[src/rtl/stk_pkg.sv]
// Shared types and default sizing for the stk pipe AD-stage invalidation controller.
package stk_pkg;

    localparam int ENGS_N_DEF  = 4;
    localparam int CTX_N_DEF   = 2;
    localparam int QUEUE_N_DEF = 4;

    localparam int ENGID_W = $clog2(ENGS_N_DEF);
    localparam int CTXID_W = (CTX_N_DEF > 1) ? $clog2(CTX_N_DEF) : 1;

    typedef logic [ENGID_W-1:0] engid_t;
    typedef logic [CTXID_W-1:0] ctxid_t;

    typedef enum logic [1:0] {
        IDLE = 2'd0,
        REQ  = 2'd1,
        WAIT = 2'd2
    } ctx_state_t;

endpackage

[src/rtl/queue_rf.sv]
// Register-file FIFO; full/empty flags are registered from the next-state count.
module queue_rf #(
    parameter int N = 4,
    parameter int W = 2
) (
    input  logic         clk,
    input  logic         rst,
    input  logic         push,
    input  logic [W-1:0] push_dat,
    input  logic         pop,
    output logic [W-1:0] head,
    output logic         full_r,
    output logic         empty_r,
    output logic         empty_nxt
);

    localparam int AW = $clog2(N);

    logic [W-1:0]  mem [N];
    logic [AW-1:0] wptr_r;
    logic [AW-1:0] rptr_r;
    logic [AW:0]   cnt_r;
    logic [AW:0]   cnt_nxt;
    logic          push_ok;
    logic          pop_ok;

    // A push against a full queue is dropped even if a pop happens alongside it.
    always_comb begin
        push_ok   = push & ~full_r;
        pop_ok    = pop & ~empty_r;
        cnt_nxt   = cnt_r + (AW+1)'(push_ok) - (AW+1)'(pop_ok);
        empty_nxt = (cnt_nxt == '0);
    end

    // Pointers, occupancy and flags.
    always_ff @(posedge clk) begin
        if (rst) begin
            wptr_r  <= '0;
            rptr_r  <= '0;
            cnt_r   <= '0;
            full_r  <= 1'b0;
            empty_r <= 1'b1;
        end else begin
            if (push_ok) wptr_r <= wptr_r + 1'b1;
            if (pop_ok)  rptr_r <= rptr_r + 1'b1;
            cnt_r   <= cnt_nxt;
            full_r  <= (cnt_nxt == (AW+1)'(N));
            empty_r <= empty_nxt;
        end
    end

    // Entry storage carries no reset; occupancy alone decides validity.
    always_ff @(posedge clk) begin
        if (push_ok) mem[wptr_r] <= push_dat;
    end

    assign head = mem[rptr_r];

endmodule

[src/rtl/stk_inv_ctx.sv]
// One invalidation context: holds an engine id and walks IDLE -> REQ -> WAIT,
// looping back to REQ on each non-last uncached writeback round.
module stk_inv_ctx
    import stk_pkg::*;
#(
    parameter int EID_W = ENGID_W
) (
    input  logic             clk,
    input  logic             rst,
    input  logic             disp,
    input  logic [EID_W-1:0] disp_engid,
    input  logic             ack,
    input  logic             wrbk_vld,
    input  logic [EID_W-1:0] wrbk_engid,
    input  logic             wrbk_islast,
    output logic [1:0]       state,
    output logic [1:0]       state_nxt,
    output logic [EID_W-1:0] engid_r,
    output logic             kill,
    output logic             clr
);

    ctx_state_t state_r;
    ctx_state_t nxt;
    logic       hit;

    // Writeback hit decode and next-state selection.
    always_comb begin
        hit  = wrbk_vld && (state_r == WAIT) && (engid_r == wrbk_engid);
        kill = hit & ~wrbk_islast;
        clr  = hit & wrbk_islast;
        nxt  = state_r;
        case (state_r)
            IDLE:    if (disp) nxt = REQ;
            REQ:     if (ack)  nxt = WAIT;
            WAIT:    if (hit)  nxt = wrbk_islast ? IDLE : REQ;
            default: nxt = IDLE;
        endcase
    end

    // State register.
    always_ff @(posedge clk) begin
        if (rst) state_r <= IDLE;
        else     state_r <= nxt;
    end

    // Engine id is captured on dispatch only; meaningless while IDLE.
    always_ff @(posedge clk) begin
        if (disp) engid_r <= disp_engid;
    end

    assign state     = state_r;
    assign state_nxt = nxt;

endmodule

[src/rtl/stk_pipe_ad_inv_mc.sv]
// Multi-context engine invalidation controller: command queue, in-order dispatch
// to free contexts, and a locking round-robin arbiter for the single issue port.
module stk_pipe_ad_inv_mc
    import stk_pkg::*;
#(
    parameter int ENGS_N  = ENGS_N_DEF,
    parameter int CTX_N   = CTX_N_DEF,
    parameter int QUEUE_N = QUEUE_N_DEF
) (
    input  logic                          clk,
    input  logic                          rst,
    input  logic                          i_push,
    input  logic [$clog2(ENGS_N)-1:0]     i_push_dat,
    output logic                          o_full_r,
    output logic                          o_busy_r,
    input  logic                          i_iss_ack,
    output logic                          o_iss_req,
    output logic [$clog2(ENGS_N)-1:0]     o_iss_engid,
    input  logic                          i_wrbk_uc_vld_r,
    input  logic [$clog2(ENGS_N)-1:0]     i_wrbk_uc_engid_r,
    input  logic                          i_wrbk_uc_islast_r,
    output logic [ENGS_N-1:0]             o_active_set_d,
    output logic [ENGS_N-1:0]             o_active_clr_d,
    output logic                          o_rsp_inv_kill
);

    localparam int EID_W = $clog2(ENGS_N);
    localparam int CID_W = (CTX_N > 1) ? $clog2(CTX_N) : 1;

    function automatic logic [ENGS_N-1:0] onehot(input logic [EID_W-1:0] e);
        logic [ENGS_N-1:0] r;
        r    = '0;
        r[e] = 1'b1;
        return r;
    endfunction

    logic [EID_W-1:0] q_head;
    logic             q_empty_r;
    logic             q_empty_nxt;

    logic [1:0]       st     [CTX_N];
    logic [1:0]       st_nxt [CTX_N];
    logic [EID_W-1:0] eng_r  [CTX_N];
    logic [CTX_N-1:0] disp_vec;
    logic [CTX_N-1:0] ack_vec;
    logic [CTX_N-1:0] kill_vec;
    logic [CTX_N-1:0] clr_vec;
    logic [CTX_N-1:0] req_vec;

    logic             disp_any;
    logic             any_idle;
    logic             held;
    logic [CID_W-1:0] disp_idx;
    logic [CID_W-1:0] rr_ptr_r;
    logic             lock_r;
    logic [CID_W-1:0] lock_idx_r;
    logic [CID_W-1:0] rr_idx;
    logic [CID_W-1:0] sel;
    logic             found;
    int               k;
    logic             busy_nxt;

    queue_rf #(.N(QUEUE_N), .W(EID_W)) u_queue (
        .clk       (clk),
        .rst       (rst),
        .push      (i_push),
        .push_dat  (i_push_dat),
        .pop       (disp_any),
        .head      (q_head),
        .full_r    (o_full_r),
        .empty_r   (q_empty_r),
        .empty_nxt (q_empty_nxt)
    );

    for (genvar g = 0; g < CTX_N; g++) begin : g_ctx
        stk_inv_ctx #(.EID_W(EID_W)) u_ctx (
            .clk         (clk),
            .rst         (rst),
            .disp        (disp_vec[g]),
            .disp_engid  (q_head),
            .ack         (ack_vec[g]),
            .wrbk_vld    (i_wrbk_uc_vld_r),
            .wrbk_engid  (i_wrbk_uc_engid_r),
            .wrbk_islast (i_wrbk_uc_islast_r),
            .state       (st[g]),
            .state_nxt   (st_nxt[g]),
            .engid_r     (eng_r[g]),
            .kill        (kill_vec[g]),
            .clr         (clr_vec[g])
        );
    end

    // Dispatch the queue head to the lowest IDLE context unless its engine is already in flight.
    always_comb begin
        any_idle = 1'b0;
        held     = 1'b0;
        disp_idx = '0;
        for (int i = CTX_N - 1; i >= 0; i--) begin
            if (st[i] == IDLE) begin
                any_idle = 1'b1;
                disp_idx = CID_W'(i);
            end
        end
        for (int i = 0; i < CTX_N; i++) begin
            if ((st[i] != IDLE) && (eng_r[i] == q_head)) held = 1'b1;
        end
        disp_any = ~q_empty_r & any_idle & ~held;
        for (int i = 0; i < CTX_N; i++) begin
            disp_vec[i] = disp_any && (disp_idx == CID_W'(i));
        end
        o_active_set_d = disp_any ? onehot(q_head) : '0;
    end

    // Issue selection: first REQ context at or after the pointer, frozen while locked.
    always_comb begin
        found  = 1'b0;
        rr_idx = rr_ptr_r;
        k      = 0;
        for (int i = 0; i < CTX_N; i++) begin
            req_vec[i] = (st[i] == REQ);
        end
        for (int i = 0; i < CTX_N; i++) begin
            k = int'(rr_ptr_r) + i;
            if (k >= CTX_N) k = k - CTX_N;
            if (!found && req_vec[k]) begin
                found  = 1'b1;
                rr_idx = CID_W'(k);
            end
        end
        sel         = lock_r ? lock_idx_r : rr_idx;
        o_iss_req   = |req_vec;
        o_iss_engid = eng_r[sel];
        for (int i = 0; i < CTX_N; i++) begin
            ack_vec[i] = i_iss_ack && o_iss_req && (sel == CID_W'(i));
        end
    end

    // Round-robin pointer and grant lock.
    always_ff @(posedge clk) begin
        if (rst) begin
            rr_ptr_r   <= '0;
            lock_r     <= 1'b0;
            lock_idx_r <= '0;
        end else if (o_iss_req && i_iss_ack) begin
            lock_r   <= 1'b0;
            rr_ptr_r <= (sel == CID_W'(CTX_N - 1)) ? '0 : sel + 1'b1;
        end else if (o_iss_req) begin
            lock_r     <= 1'b1;
            lock_idx_r <= sel;
        end
    end

    // Writeback strobes; at most one context can hit per cycle.
    always_comb begin
        o_rsp_inv_kill = |kill_vec;
        o_active_clr_d = '0;
        busy_nxt       = ~q_empty_nxt;
        for (int i = 0; i < CTX_N; i++) begin
            if (clr_vec[i]) o_active_clr_d = o_active_clr_d | onehot(eng_r[i]);
            if (st_nxt[i] != IDLE) busy_nxt = 1'b1;
        end
    end

    // Busy flag registered from next-state occupancy.
    always_ff @(posedge clk) begin
        if (rst) o_busy_r <= 1'b0;
        else     o_busy_r <= busy_nxt;
    end

    a_no_push_when_full: assert property (@(posedge clk) disable iff (rst) !(i_push && o_full_r))
        else $error("push dropped while queue full");

endmodule
[config.mk]
export PLATFORM = asap7
export DESIGN_NAME = stk_pipe_ad_inv_mc
export DESIGN_NICKNAME = d
export VERILOG_FILES = /design/src/rtl/stk_pkg.sv /design/src/rtl/queue_rf.sv /design/src/rtl/stk_inv_ctx.sv /design/src/rtl/stk_pipe_ad_inv_mc.sv
export SDC_FILE = /design/constraint.sdc
export NUM_CORES = 1
export LEC_CHECK = 0
export ABC_AREA = 1
export BUFFER_PORTS_ARGS = -buffer_cell BUFx2_ASAP7_75t_R
export CAP_MARGIN = 25
export CORE_UTILIZATION = 45
export CORNER = TC
export CTS_CLUSTER_SIZE = 14
export DETAILED_ROUTE_END_ITERATION = 12
export PLACE_DENSITY = 0.77
export SLEW_MARGIN = 20
export SYNTH_ARGS = -nofsm -noshare
export SYNTH_HDL_FRONTEND = slang
export SYNTH_SLANG_ARGS = --single-unit
[constraint.sdc]
# times in ps, capacitances in fF
create_clock -name clk -period 430 [get_ports clk]
set_clock_uncertainty 5 [all_clocks]
set_input_delay 21.5 -clock clk [delete_from_list [all_inputs] [get_ports clk]]
set_output_delay 21.5 -clock clk [all_outputs]
set_load 0.5 [all_outputs]
**Word level (Yosys, flattened, before mapping)**

Memory sizes are Yosys's and may differ from the RTL's. A register that Yosys moved wholly into a read port is not among the register bits.
Index checks and enable logic that the tools add are counted.

- Bits in registers: 21
- Memory bits (writable): 8
- Output and inout port bits: 14
- ROM bits: 0
- Bits in latches: 0
- Logic and storage cells: 132
- Memories kept: 1
- Bits of input ports: 10

- Add/subtract/negate cells: 8
- Multiply operators: 0
- Divide/modulo/power cells: 0
- Bitwise gates (word level): 18
- Magnitude comparators: 11
- Shift operators: 0
- Reduce and logical (&&, ||, !) cells: 27
- Multiplexer cells: 45
- Equality and inequality tests: 9

Memories:

| memory | depth | width | rd ports | clocked after memory_dff | write ports | line | text |
|---|---|---|---|---|---|---|---|
| u_queue.mem | 4 | 2 | 1 | 1 | 1 | queue_rf.sv:19 | `logic [W-1:0] mem [N];` |

Operators with widths:

| cell | number |
|---|---|
| $lt A32 B3 Y1 const B | 2 |
| $mux W32 | 2 |
| $mux W1 | 24 |
| $mux W2 | 11 |
| $logic_and A1 B1 Y1 | 15 |
| $mux W4 | 3 |
| $pmux W2 S3 | 2 |
| $lt A2 B3 Y1 const B | 3 |
| $and A1 B1 Y1 | 8 |
| $eq A2 B2 Y1 | 4 |
| $not A1 Y1 | 8 |
| $reduce_bool A2 Y1 | 4 |
| $demux W1 S2 | 3 |
| $ge A2 B1 Y1 const B | 3 |
| $reduce_or A2 Y1 | 3 |
| $add A2 B1 Y2 const B | 2 |
| $eq A2 B1 Y1 const B | 2 |
| $eq A2 B2 Y1 const B | 2 |
| $ge A2 B2 Y1 const B | 2 |
| $logic_not A2 Y1 | 2 |
| $or A4 B4 Y4 | 1 |
| $add A3 B1 Y3 | 1 |
| $eq A3 B3 Y1 const B | 1 |
| $logic_not A3 Y1 | 1 |
| 9 further kinds | 9 |

**Depth between registers and ports, before layout**

Gate-level depths: netlist (run 1).

- Word-level depth: 17
- Mapped depth: 16
- Depth with buffers taken out: 15

**Modules after synthesis**

From an unflattened synthesis (run 1), not the netlist that was laid out.

- Cell total of the unflattened synthesis: 245
- Area, all modules: 29.029 µm²

Modules (own cells, without submodules):

| module | seq. area each (µm²) | cells an instance | times used | area an instance (µm²) |
|---|---|---|---|---|
| queue_rf | 5.540 | 93 | 1 | 12.218 |
| stk_pipe_ad_inv_mc | 1.166 | 84 | 1 | 8.704 |
| stk_inv_ctx | 1.166 | 34 | 2 | 4.053 |

**Worst setup path before layout (run 1)**

Ideal clock, no wire load.

- Kind: reg2reg
- Start: register with a tool-made name
- End: register u_queue.empty_r
- Stages on the path, launching flop included: 17
- Path slack: -5.2 ps
- Period minus slack after synthesis: 435.2 ps
- Library setup time: 17.6 ps
- Required time: 407.4 ps
- Arrival time: 412.5 ps
- Path buffers: 1
- Cell sequence: DFFHQNx1 > INVx3 > OAI21x1 > NOR2x1 > NOR2x2 > XOR2x1 > INVx2 > OAI21x1 > OAI21x1 > AND3x1 > FAx1 > XOR2x2 > AOI21x1 > OA21x2 > BUFx2 > NOR2x1 > AND2x2

RTL lines:

| item | line | text |
|---|---|---|
| end signal: assignment | queue_rf.sv:48 | `empty_r <= empty_nxt;` |
| end: declaration | queue_rf.sv:13 | `output logic empty_r,` |

==> flow_summary.toml, run 1 <==
[status]
status = "complete, no violations"

[placement]
io_buffers = 23
globalplace.congestion = 0.540
pre_cts_slack_ps = 14.8
dpl.hpwl_um = 379

[finish]
area_delta_synth_final_pct = 17.0
fin_nets = 294
final_util_pct = 53.9
drive_above_1_share_pct = 27.8
diodes = 0

[logic_synthesis]
ys_ff_latch = 31
synth_top_area_share_pct = 31.8
synth_top_area_cell = "DFFHQNx1"
synth-warning-count = 1
syn_inst = 244
yosysMostFrequentCell = "INVx1"
syn_nets = 255
synthesis.area_um2 = 28.4
synthArstFlopShare_pct = 0
syn_avg_cell_area_um2 = 0.117
synth.area.top_cells = "DFFHQNx1 32%, NOR2x1 9.8%, OAI21x1 8.2%, NAND2x1 6.2%, INVx1 6.0%"
synth_commonest_cells = "39 x INVx1, 32 x NOR2x1, 31 x DFFHQNx1"
ys_seq_area_share_pct = 31.8
netlist-cell-type-count = 27
synth_ff_type = "DFFHQNx1"

[cts]
cts.clk_slew.worst_paths_ps = 29
clock_latency_ps = 51
clock_sinks = 31
cts_tree = "built"
clockRootBuffer = "BUFx2"
numCtsBuffers = 5
clockBufferDepth = 2
htreeDepth = 2

[global_routing]
grt_pass1_vias = 1827
grt_max_degree = 14
grt_usage_pct = 5.90
grt-ovfl-total = 0
grt_pass1_wl_um = 752

[floorplan]
die_y_um = 9.95
start_util_pct = 46.1
dieArea_um2 = 99.0
io_pins = 24
die_x_um = 9.95
row_count = 29
coreArea_um2 = 61.7

[route]
antenna_left = 0
num_vias = 1998
drc = 0
drtIter0Drc = 24
drt-pass1-iter-count = 3
wl_per_cell_um = 1.31
drt_wl_total_um = 448
routed_via_density = 5.84

[power]
ir_worst_vdd_mv = 3.67
seqPwrFrac_pct = 30.1
leakage_nw = 26.7
power.share.combinational_pct = 61.7
p_per_area_mw_per_mm2 = 18200
power.share.clock_pct = 8.3
power.internal_w = 0.000336
sw_frac_of_total_pct = 44.4
switchingPower_w = 0.000268

[setup_path]
crit_path_start_kind = "register"
path_cells = "BUFx6f -> OAI21x1 -> NOR2x2 -> NOR2x2 -> NAND2x1 -> AOI21x1 -> AOI21x1 -> NAND3x1 -> AND3x1 -> FAx1 -> XOR2x2 -> AOI21x1 -> OA21x2 -> NOR2x1 -> NAND3x1"
slowest_delay_ps = 64
rrSetupSlack_ps = 17
crit_slowest_cell = "DFFHQNx1"
critPathCaptureType = "register"
worstPathArrival_ps = 444
cp_max_fo = 10
reg2reg_depth = 15
timing.rr.end = "o_busy_r$_SDFF_PP0_"
critPathCapture = "o_busy_r$_SDFF_PP0_"
required_ps = 461
cp_top_family = "simple AND/OR/NAND/NOR gates"
worstSetupPathDepth = 15
worstSetupPathType = "reg -> reg"
crit_buf_inv = 1
cpMostUsedCell = "AOI21x1"

[sta]
worst_slew_pin_slew_ps = 93.3
hold_viol_final = 0
fin_tns_setup_ps = 0
final_max_slew_viol_count = 0
grt_setup_unrepaired = "false"
period_needed_ps = 413
setup_viol = 0
setup_ws_ps = 17.1
fmax_mhz = 2420
slew_headroom_pct = 70.8
post-route-period-util_pct = 96.0

[run]
max_cap_violations = 0

[min_path]
hold_class = "in -> reg"
-- worst reg2reg max path, stage delays in order, from the launching register on --
cell      delay [ps]
DFFHQNx1          64
BUFx6f            30
OAI21x1           20
NOR2x2            23
NOR2x2            22
NAND2x1           14
AOI21x1           14
AOI21x1           15
NAND3x1           25
AND3x1            35
FAx1              22
XOR2x2            35
AOI21x1           12
OA21x2            27
NOR2x1            15
NAND3x1           20
-- power by group through the flow --
stage                     clock network (W)  registers, W  logic, W
after global routing              0.0000535      0.000184  0.000392
after floorplan                           0      0.000177  0.000317
after CTS                         0.0000507      0.000182  0.000362
after global placement                    0      0.000186  0.000357
after detailed placement                  0      0.000187  0.000360
final                             0.0000500      0.000182  0.000373
-- final cells by class --
cell class,instances,area (um^2)
clock buffer,8,0.671
fill,368,28.5
inverter,43,1.95
multi-input combinational,164,16.9
sequential,31,9.04
tap,58,1.69
timing repair buffer,38,2.97
-- through the flow --
stage	hold slack, ps	instance area (um^2)	instances	power, W
2_1_floorplan	13.9	28.4	244	0.000493
3_3_place_gp	39.0	31.9	326	0.000543
3_5_place_dp	38.9	31.9	326	0.000547
4_1_cts	2.61	32.9	339	0.000596
5_1_grt	1.35	33.3	342	0.000629
6_report	3.85	33.3	342	0.000604
-- timing repair --
item,4_1_cts,5_1_grt
hold endpoints to repair,6,0
setup buffers,0,3
hold buffers,5,0
gates resized for setup,0,2
endpoints found under the setup margin,0,2
-- metal layers --
layer	GRT usage, %	routed length, um	share of wire, %
M7	0	0	0
M6	0	0	0
M5	2.80	18	4.0
M4	1.78	24	5.4
M3	11.6	223	50
M2	12.6	182	41
-- cell usage in the layout (no fill, tap or decap) --
cell type / count
AND2x2: 11
AND3x1: 17
AND4x1: 1
AO21x1: 17
AO32x1: 4
AOI21x1: 9
AOI22x1: 2
BUFx2: 34
BUFx3: 9
BUFx4f: 2
BUFx6f: 1
DFFHQNx1: 31
FAx1: 1
INVx1: 39
INVx2: 3
INVx3: 1
NAND2x1: 20
NAND3x1: 2
NAND3x2: 1
NOR2x1: 32
NOR2x2: 5
NOR3x1: 1
OA211x2: 3
OA21x2: 4
OAI21x1: 20
OAI22x1: 1
OR3x1: 7
XOR2x1: 1
XOR2x2: 5
-- worst min path at each step --
stage                              from                                  to  cells past startpoint
after CTS                 i_push_dat[0]         u_queue.mem[2][0]$_DFFE_PP_                      3
after global routing      i_push_dat[0]         u_queue.mem[2][0]$_DFFE_PP_                      3
after detailed placement            rst  g_ctx[0].u_ctx.state[0]$_SDFF_PP0_                      2
after floorplan                     rst  g_ctx[0].u_ctx.state[0]$_SDFF_PP0_                      1
final                     i_push_dat[0]         u_queue.mem[2][0]$_DFFE_PP_                      3
after global placement              rst  g_ctx[0].u_ctx.state[0]$_SDFF_PP0_                      2
-- state kept, by name (all words and copies together) (netlist names), named ones only --
register,flops
rr_ptr_r,1
lock_idx_r,1
u_queue.rptr_r,2
u_queue.wptr_r,2
u_queue.mem,8
g_ctx.u_ctx.state,4
u_queue.empty_r,1
g_ctx.u_ctx.engid_r,4
u_queue.full_r,1
o_busy_r,1
lock_r,1
u_queue.cnt_r,3
-- cell families after synthesis --
| logic type | Yosys count | synth area share, % |
|---|---|---|
| AO/OA/AOI/OAI | 60 | 23.0 |
| XOR/XNOR | 6 | 3.44 |
| adder cells (fa/ha/maj) | 1 | 0.718 |
| buffers and inverters | 49 | 8.67 |
| flip-flops | 31 | 31.8 |
| AND/OR/NAND/NOR | 97 | 32.4 |
Note: power is estimated with default switching activity, not from simulation.
==> inputs of run 2 (changes only) <==
CELL_PAD_IN_SITES_DETAIL_PLACEMENT = 2   (was default)
CELL_PAD_IN_SITES_GLOBAL_PLACEMENT = 2   (was default)
CORE_UTILIZATION = 34   (was 45)
PLACE_DENSITY = 0.87   (was 0.77)
==> run 2 against run 1 <==
  * Cell count is 2.3% higher
  * Sequential power is essentially flat
  * Power increased by 0.27%
  * Register-to-register slack got worse by 5 ps
  * Flip-flop and latch count stayed put
  * Count of clock-buffer cells in the layout is the same
  * Core utilization decreased by 12 points
  * Largest power group unchanged
  * Non-clock buffer count unchanged
==> flow_summary.toml, run 2 (same netlist as run 1, synthesis figures left out) <==
[status]
status = "complete, no violations"

[finish]
area_delta_synth_final_pct = 17.7
mostFrequentLayoutCells = "39 x INVx1, 36 x BUFx2, 32 x NOR2x1, 31 x DFFHQNx1"
fin_nets = 294
final_common_cell = "INVx1"
drive_above_1_share_pct = 27.8
largest_register = "u_queue.mem"
diodes = 0
final_cell_area_um2 = 33.5
largest_register_ffs = 8

[placement]
dpl.hpwl_um = 456
pre_cts_slack_ps = 12.9
io_buffers = 23
globalplace.congestion = 0.546
dpl-instance-area_um2 = 32.2

[power]
p_per_area_mw_per_mm2 = 18100
power.share.combinational_pct = 61.3
sw_frac_of_total_pct = 45.1
ir_worst_vdd_mv = 3.58
switchingPower_w = 0.000273
leakage_nw = 26.6
power_w = 0.000606
power.internal_w = 0.000332
power.share.clock_pct = 9.0
seqPwrFrac_pct = 29.7

[cts]
clockBufferDepth = 2
clock_latency_ps = 52
clockRootBuffer = "BUFx2"
cts.clk_slew.worst_paths_ps = 30
htreeDepth = 2
clock_sinks = 31
cts_tree = "built"
numCtsBuffers = 5
cts_resized = 0

[floorplan]
row_count = 33
die_y_um = 11.1
io_pins = 24
start_util_pct = 35.2
coreArea_um2 = 80.8
dieArea_um2 = 124
die_x_um = 11.1

[route]
m4WireLength_um = 17
routed_via_density = 5.83
antenna_left = 0
drc = 0
drt-pass1-iter-count = 2
drtIter0Drc = 39
num_vias = 2042
drt_wl_total_um = 553
wl_m3_um = 284
wl_per_cell_um = 1.58
wl_m2_um = 227

[global_routing]
grt-ovfl-total = 0
grt_usage_pct = 5.61
grt_pass1_wl_um = 890
grt_pass1_vias = 2066
grt_max_degree = 14

[setup_path]
crit_slowest_cell = "DFFHQNx1"
critPathCaptureType = "register"
required_ps = 463
path_cells = "BUFx3 -> OAI21x1 -> NOR2x2 -> NOR2x2 -> NAND2x1 -> AOI21x1 -> AOI21x1 -> NAND3x1 -> AND3x1 -> FAx1 -> XOR2x2 -> AOI21x1 -> OA21x2 -> NOR2x1 -> NAND3x1"
worstSetupPathType = "reg -> reg"
crit_buf_inv = 1
worstPathArrival_ps = 450
cp_top_family = "simple AND/OR/NAND/NOR gates"
slowest_delay_ps = 61
cp_max_fo = 10
crit_path_start_kind = "register"
cpMostUsedCell = "AOI21x1"

[sta]
worst_slew_pin_slew_ps = 95.1
hold_viol_final = 0
setup_viol = 0
final_max_slew_viol_count = 0
grt_setup_unrepaired = "false"
period_needed_ps = 417
post-route-period-util_pct = 97.1
setup_ws_ps = 12.6
fmax_mhz = 2400
fin_tns_setup_ps = 0
slew_headroom_pct = 70.3

[run]
max_cap_violations = 0

[min_path]
hold_start = "i_push_dat[1]"
hold_class = "in -> reg"
==> run 2: changes by cell type in the layout (fill, tap and decap cells not counted) <==
cell | before | now
BUFx10 | 0 | 1
BUFx2 | 34 | 36
BUFx4f | 2 | 0
BUFx6f | 1 | 0
==> run 2: path summary, 6_finish.rpt <==
kind / to / slack [ps] / cells after the start
worst min register to register: register / 63 / 2
worst max register to register: o_busy_r$_SDFF_PP0_ / 13 / 15
worst max-delay path: o_busy_r$_SDFF_PP0_ / 13 / 15
worst min-delay path: u_queue.mem[2][1]$_DFFE_PP_ / 4 / 3
==> run 2: power by group through the flow <==
stage | Clock (W) | Sequential (W) | Combinational (W)
3_3_place_gp | 0 | 0.000185 | 0.000364
6_report | 0.0000547 | 0.000180 | 0.000371
5_1_grt | 0.0000580 | 0.000183 | 0.000390
2_1_floorplan | 0 | 0.000177 | 0.000317
3_5_place_dp | 0 | 0.000186 | 0.000369
4_1_cts | 0.0000556 | 0.000181 | 0.000372
==> run 2: what timing repair did <==
| action | in CTS | in global routing |
|---|---|---|
| hold buffers | 5 | 1 |
| endpoints found under the hold margin | 6 | 1 |
| setup buffers | 0 | 1 |
| setup endpoints to repair | 0 | 1 |
==> run 2: tightest hold or removal path, stage by stage <==
cell and delay [ps]:
BUFx2 15, BUFx2 19, OA21x2 23
==> run 2: area by class of cell <==
class | count | area (um^2)
inverters | 43 | 1.95
clock buffers | 8 | 0.714
well taps | 66 | 1.92
fillers | 545 | 47.4
multi-input cells | 164 | 16.9
flip-flops and latches | 31 | 9.04
repair buffers | 38 | 2.90
==> run 2: routing by layer <==
| layer | part of all wire [%] | track usage [%] | up-vias |
|---|---|---|---|
| M2 | 41 | 11.7 | 1120 |
| M7 | 0 | 0 | - |
| M1 | - | - | 859 |
| M3 | 51 | 11.4 | 43 |
| M4 | 3.1 | 1.37 | 20 |
| M5 | 4.2 | 2.82 | 0 |
| M6 | 0 | 0 | 0 |
==> run 2: metrics by stage <==
stage          hold slack, ps  util [%]  instances
2_1_floorplan            13.9         -        244
3_3_place_gp             39.5      39.9        335
3_5_place_dp             39.8      39.9        335
4_1_cts                 0.960      41.2        348
5_1_grt                 0.871      41.4        350
6_report                 3.77      41.4        350
==> inputs of run 3 (changes only) <==
clock period = 365 ps   (was 430 ps; I/O delays follow)
==> run 3 against run 2 <==
  * The flow now finishes with violations (negative setup slack)
  * Combinational power increased by 39%
  * Sequential share of layout area decreased by 2.0 points
  * Power increased by 35%
  * Largest cell class unchanged
  * Via count increased by 7.3%
  * Critical path type unchanged
  * Sequential power increased by 16%
==> flow_summary.toml, run 3 (same netlist as run 1, synthesis figures left out) <==
[sta]
slew_headroom_pct = 70.7
period_needed_ps = 414
final_max_slew_viol_count = 0
setup_ws_ps = -48.8
hold_viol_final = 0
fin_tns_setup_ps = -202
fmax_mhz = 2420
worst_slew_pin_slew_ps = 93.8
setup_viol = 9
grt_setup_unrepaired = "true"
post-route-period-util_pct = 113

[global_routing]
grt-ovfl-total = 0
grt_pass1_vias = 2273
grt_max_degree = 14
grt_pass1_wl_um = 1050
grt_usage_pct = 6.57

[route]
wl_per_cell_um = 1.65
drc = 0
antenna_left = 0
drt_wl_total_um = 618
routed_via_density = 5.86
drtIter0Drc = 43
num_vias = 2192
drt-pass1-iter-count = 3

[setup_path]
worstPathArrival_ps = 446
crit_buf_inv = 2
crit_slowest_cell = "DFFHQNx1"
cp_top_family = "simple AND/OR/NAND/NOR gates"
path_cells = "INVx2 -> NOR2x1 -> NOR2x1 -> NOR2x2 -> XOR2x1 -> INVx2 -> OAI21x1 -> OAI21x1 -> AND3x2 -> FAx1 -> NOR2x1 -> NOR2x2 -> NAND3x1"
worstSetupPathType = "reg -> reg"
cp_max_fo = 5
crit_path_start_kind = "register"
slowest_delay_ps = 69
required_ps = 397
critPathCaptureType = "register"
cpMostUsedCell = "NOR2x1"

[placement]
dpl-instance-area_um2 = 33.7
io_buffers = 23
dpl.hpwl_um = 465
globalplace.congestion = 0.543
pre_cts_slack_ps = -38.7

[min_path]
hold_class = "in -> reg"

[floorplan]
coreArea_um2 = 80.8
dieArea_um2 = 124
io_pins = 24
row_count = 33
die_x_um = 11.1
start_util_pct = 35.2
die_y_um = 11.1

[finish]
largest_register_ffs = 8
mostFrequentLayoutCells = "39 x INVx1, 33 x BUFx2, 32 x BUFx3, 31 x NOR2x1, 31 x DFFHQNx1"
drive_above_1_share_pct = 34.1
fin_nets = 318
fillCellCount = 533
regArea_um2 = 9.04
final_common_cell = "INVx1"
final_cell_area_um2 = 36.2
diodes = 0
area_delta_synth_final_pct = 27.3
largest_register = "u_queue.mem"
multi_input_area_um2 = 17.0

[power]
p_per_area_mw_per_mm2 = 22500
leakage_nw = 30.8
power_w = 0.000815
ir_worst_vdd_mv = 4.69

[cts]
clockRootBuffer = "BUFx2"
cts_tree = "built"
htreeDepth = 2
clockBufferDepth = 2
cts.clk_slew.worst_paths_ps = 32
clock_sinks = 31
clock_latency_ps = 51
numCtsBuffers = 5

[status]
status = "complete, but fails checks"
violations = "negative setup slack"

[run]
max_cap_violations = 0
-- run 3: cell count changes in the layout (fill, tap and decap cells not counted), sizes merged --
cell / delta
BUF: +24
-- run 3: cell type report --
class	count	area share (%)
clock buffer	8	2.98
tap	66	5.32
sequential	31	25.0
timing repair buffer	62	14.4
inverter	43	5.40
multi-input combinational	164	47.0
-- run 3: power by group --
part	internal, W	total [W]	switching, W
clock network	0.0000552	0.0000927	0.0000376
registers	0.000174	0.000209	0.0000352
logic	0.000241	0.000514	0.000273
-- run 3: per-stage QoR --
step           hold slack, ps  cells  util (%)
2_1_floorplan            10.6    244         -
3_3_place_gp             36.0    351      41.7
3_5_place_dp             36.6    351      41.7
4_1_cts                  6.54    373      44.6
5_1_grt                  7.67    374      44.8
6_report                 7.26    374      44.8
-- run 3: path summary, 6_finish.rpt --
kind,startpoint,end,slack (ps),cells past startpoint
setup / recovery,register,o_busy_r$_SDFF_PP0_,-49,13
hold / removal,rst,u_queue.cnt_r[2]$_SDFF_PP0_,7,4
setup reg to reg,register,o_busy_r$_SDFF_PP0_,-49,13
hold reg to reg,u_queue.rptr_r[1]$_SDFFE_PP0P_,register,61,2
-- run 3: per-layer routing --
metal / vias to the layer above / track usage [%] / share of wire [%] / wire [um]
M7: - / 0 / 0 / 0
M6: 0 / 0 / 0 / 0
M5: 0 / 1.87 / 2.9 / 18
M4: 18 / 1.53 / 4.4 / 27
M3: 73 / 13.8 / 51 / 318
M2: 1194 / 14.4 / 41 / 254
M1: 907 / - / - / -
-- run 3: worst min-delay path: cells and delay by family --
family / cells / cell delay, ps
buffers and inverters: 2 / 32
AO/OA/AOI/OAI: 2 / 28
-- run 3: repair_timing --
| item | 4_1_cts | 5_1_grt |
|---|---|---|
| endpoints found under the hold margin | 6 | 0 |
| resized for setup | 4 | 2 |
| pin swaps | 6 | 11 |
| setup buffers | 7 | 3 |
| setup endpoints to repair | 9 | 11 |
| gates cloned | 1 | 0 |
| hold buffers | 7 | 0 |
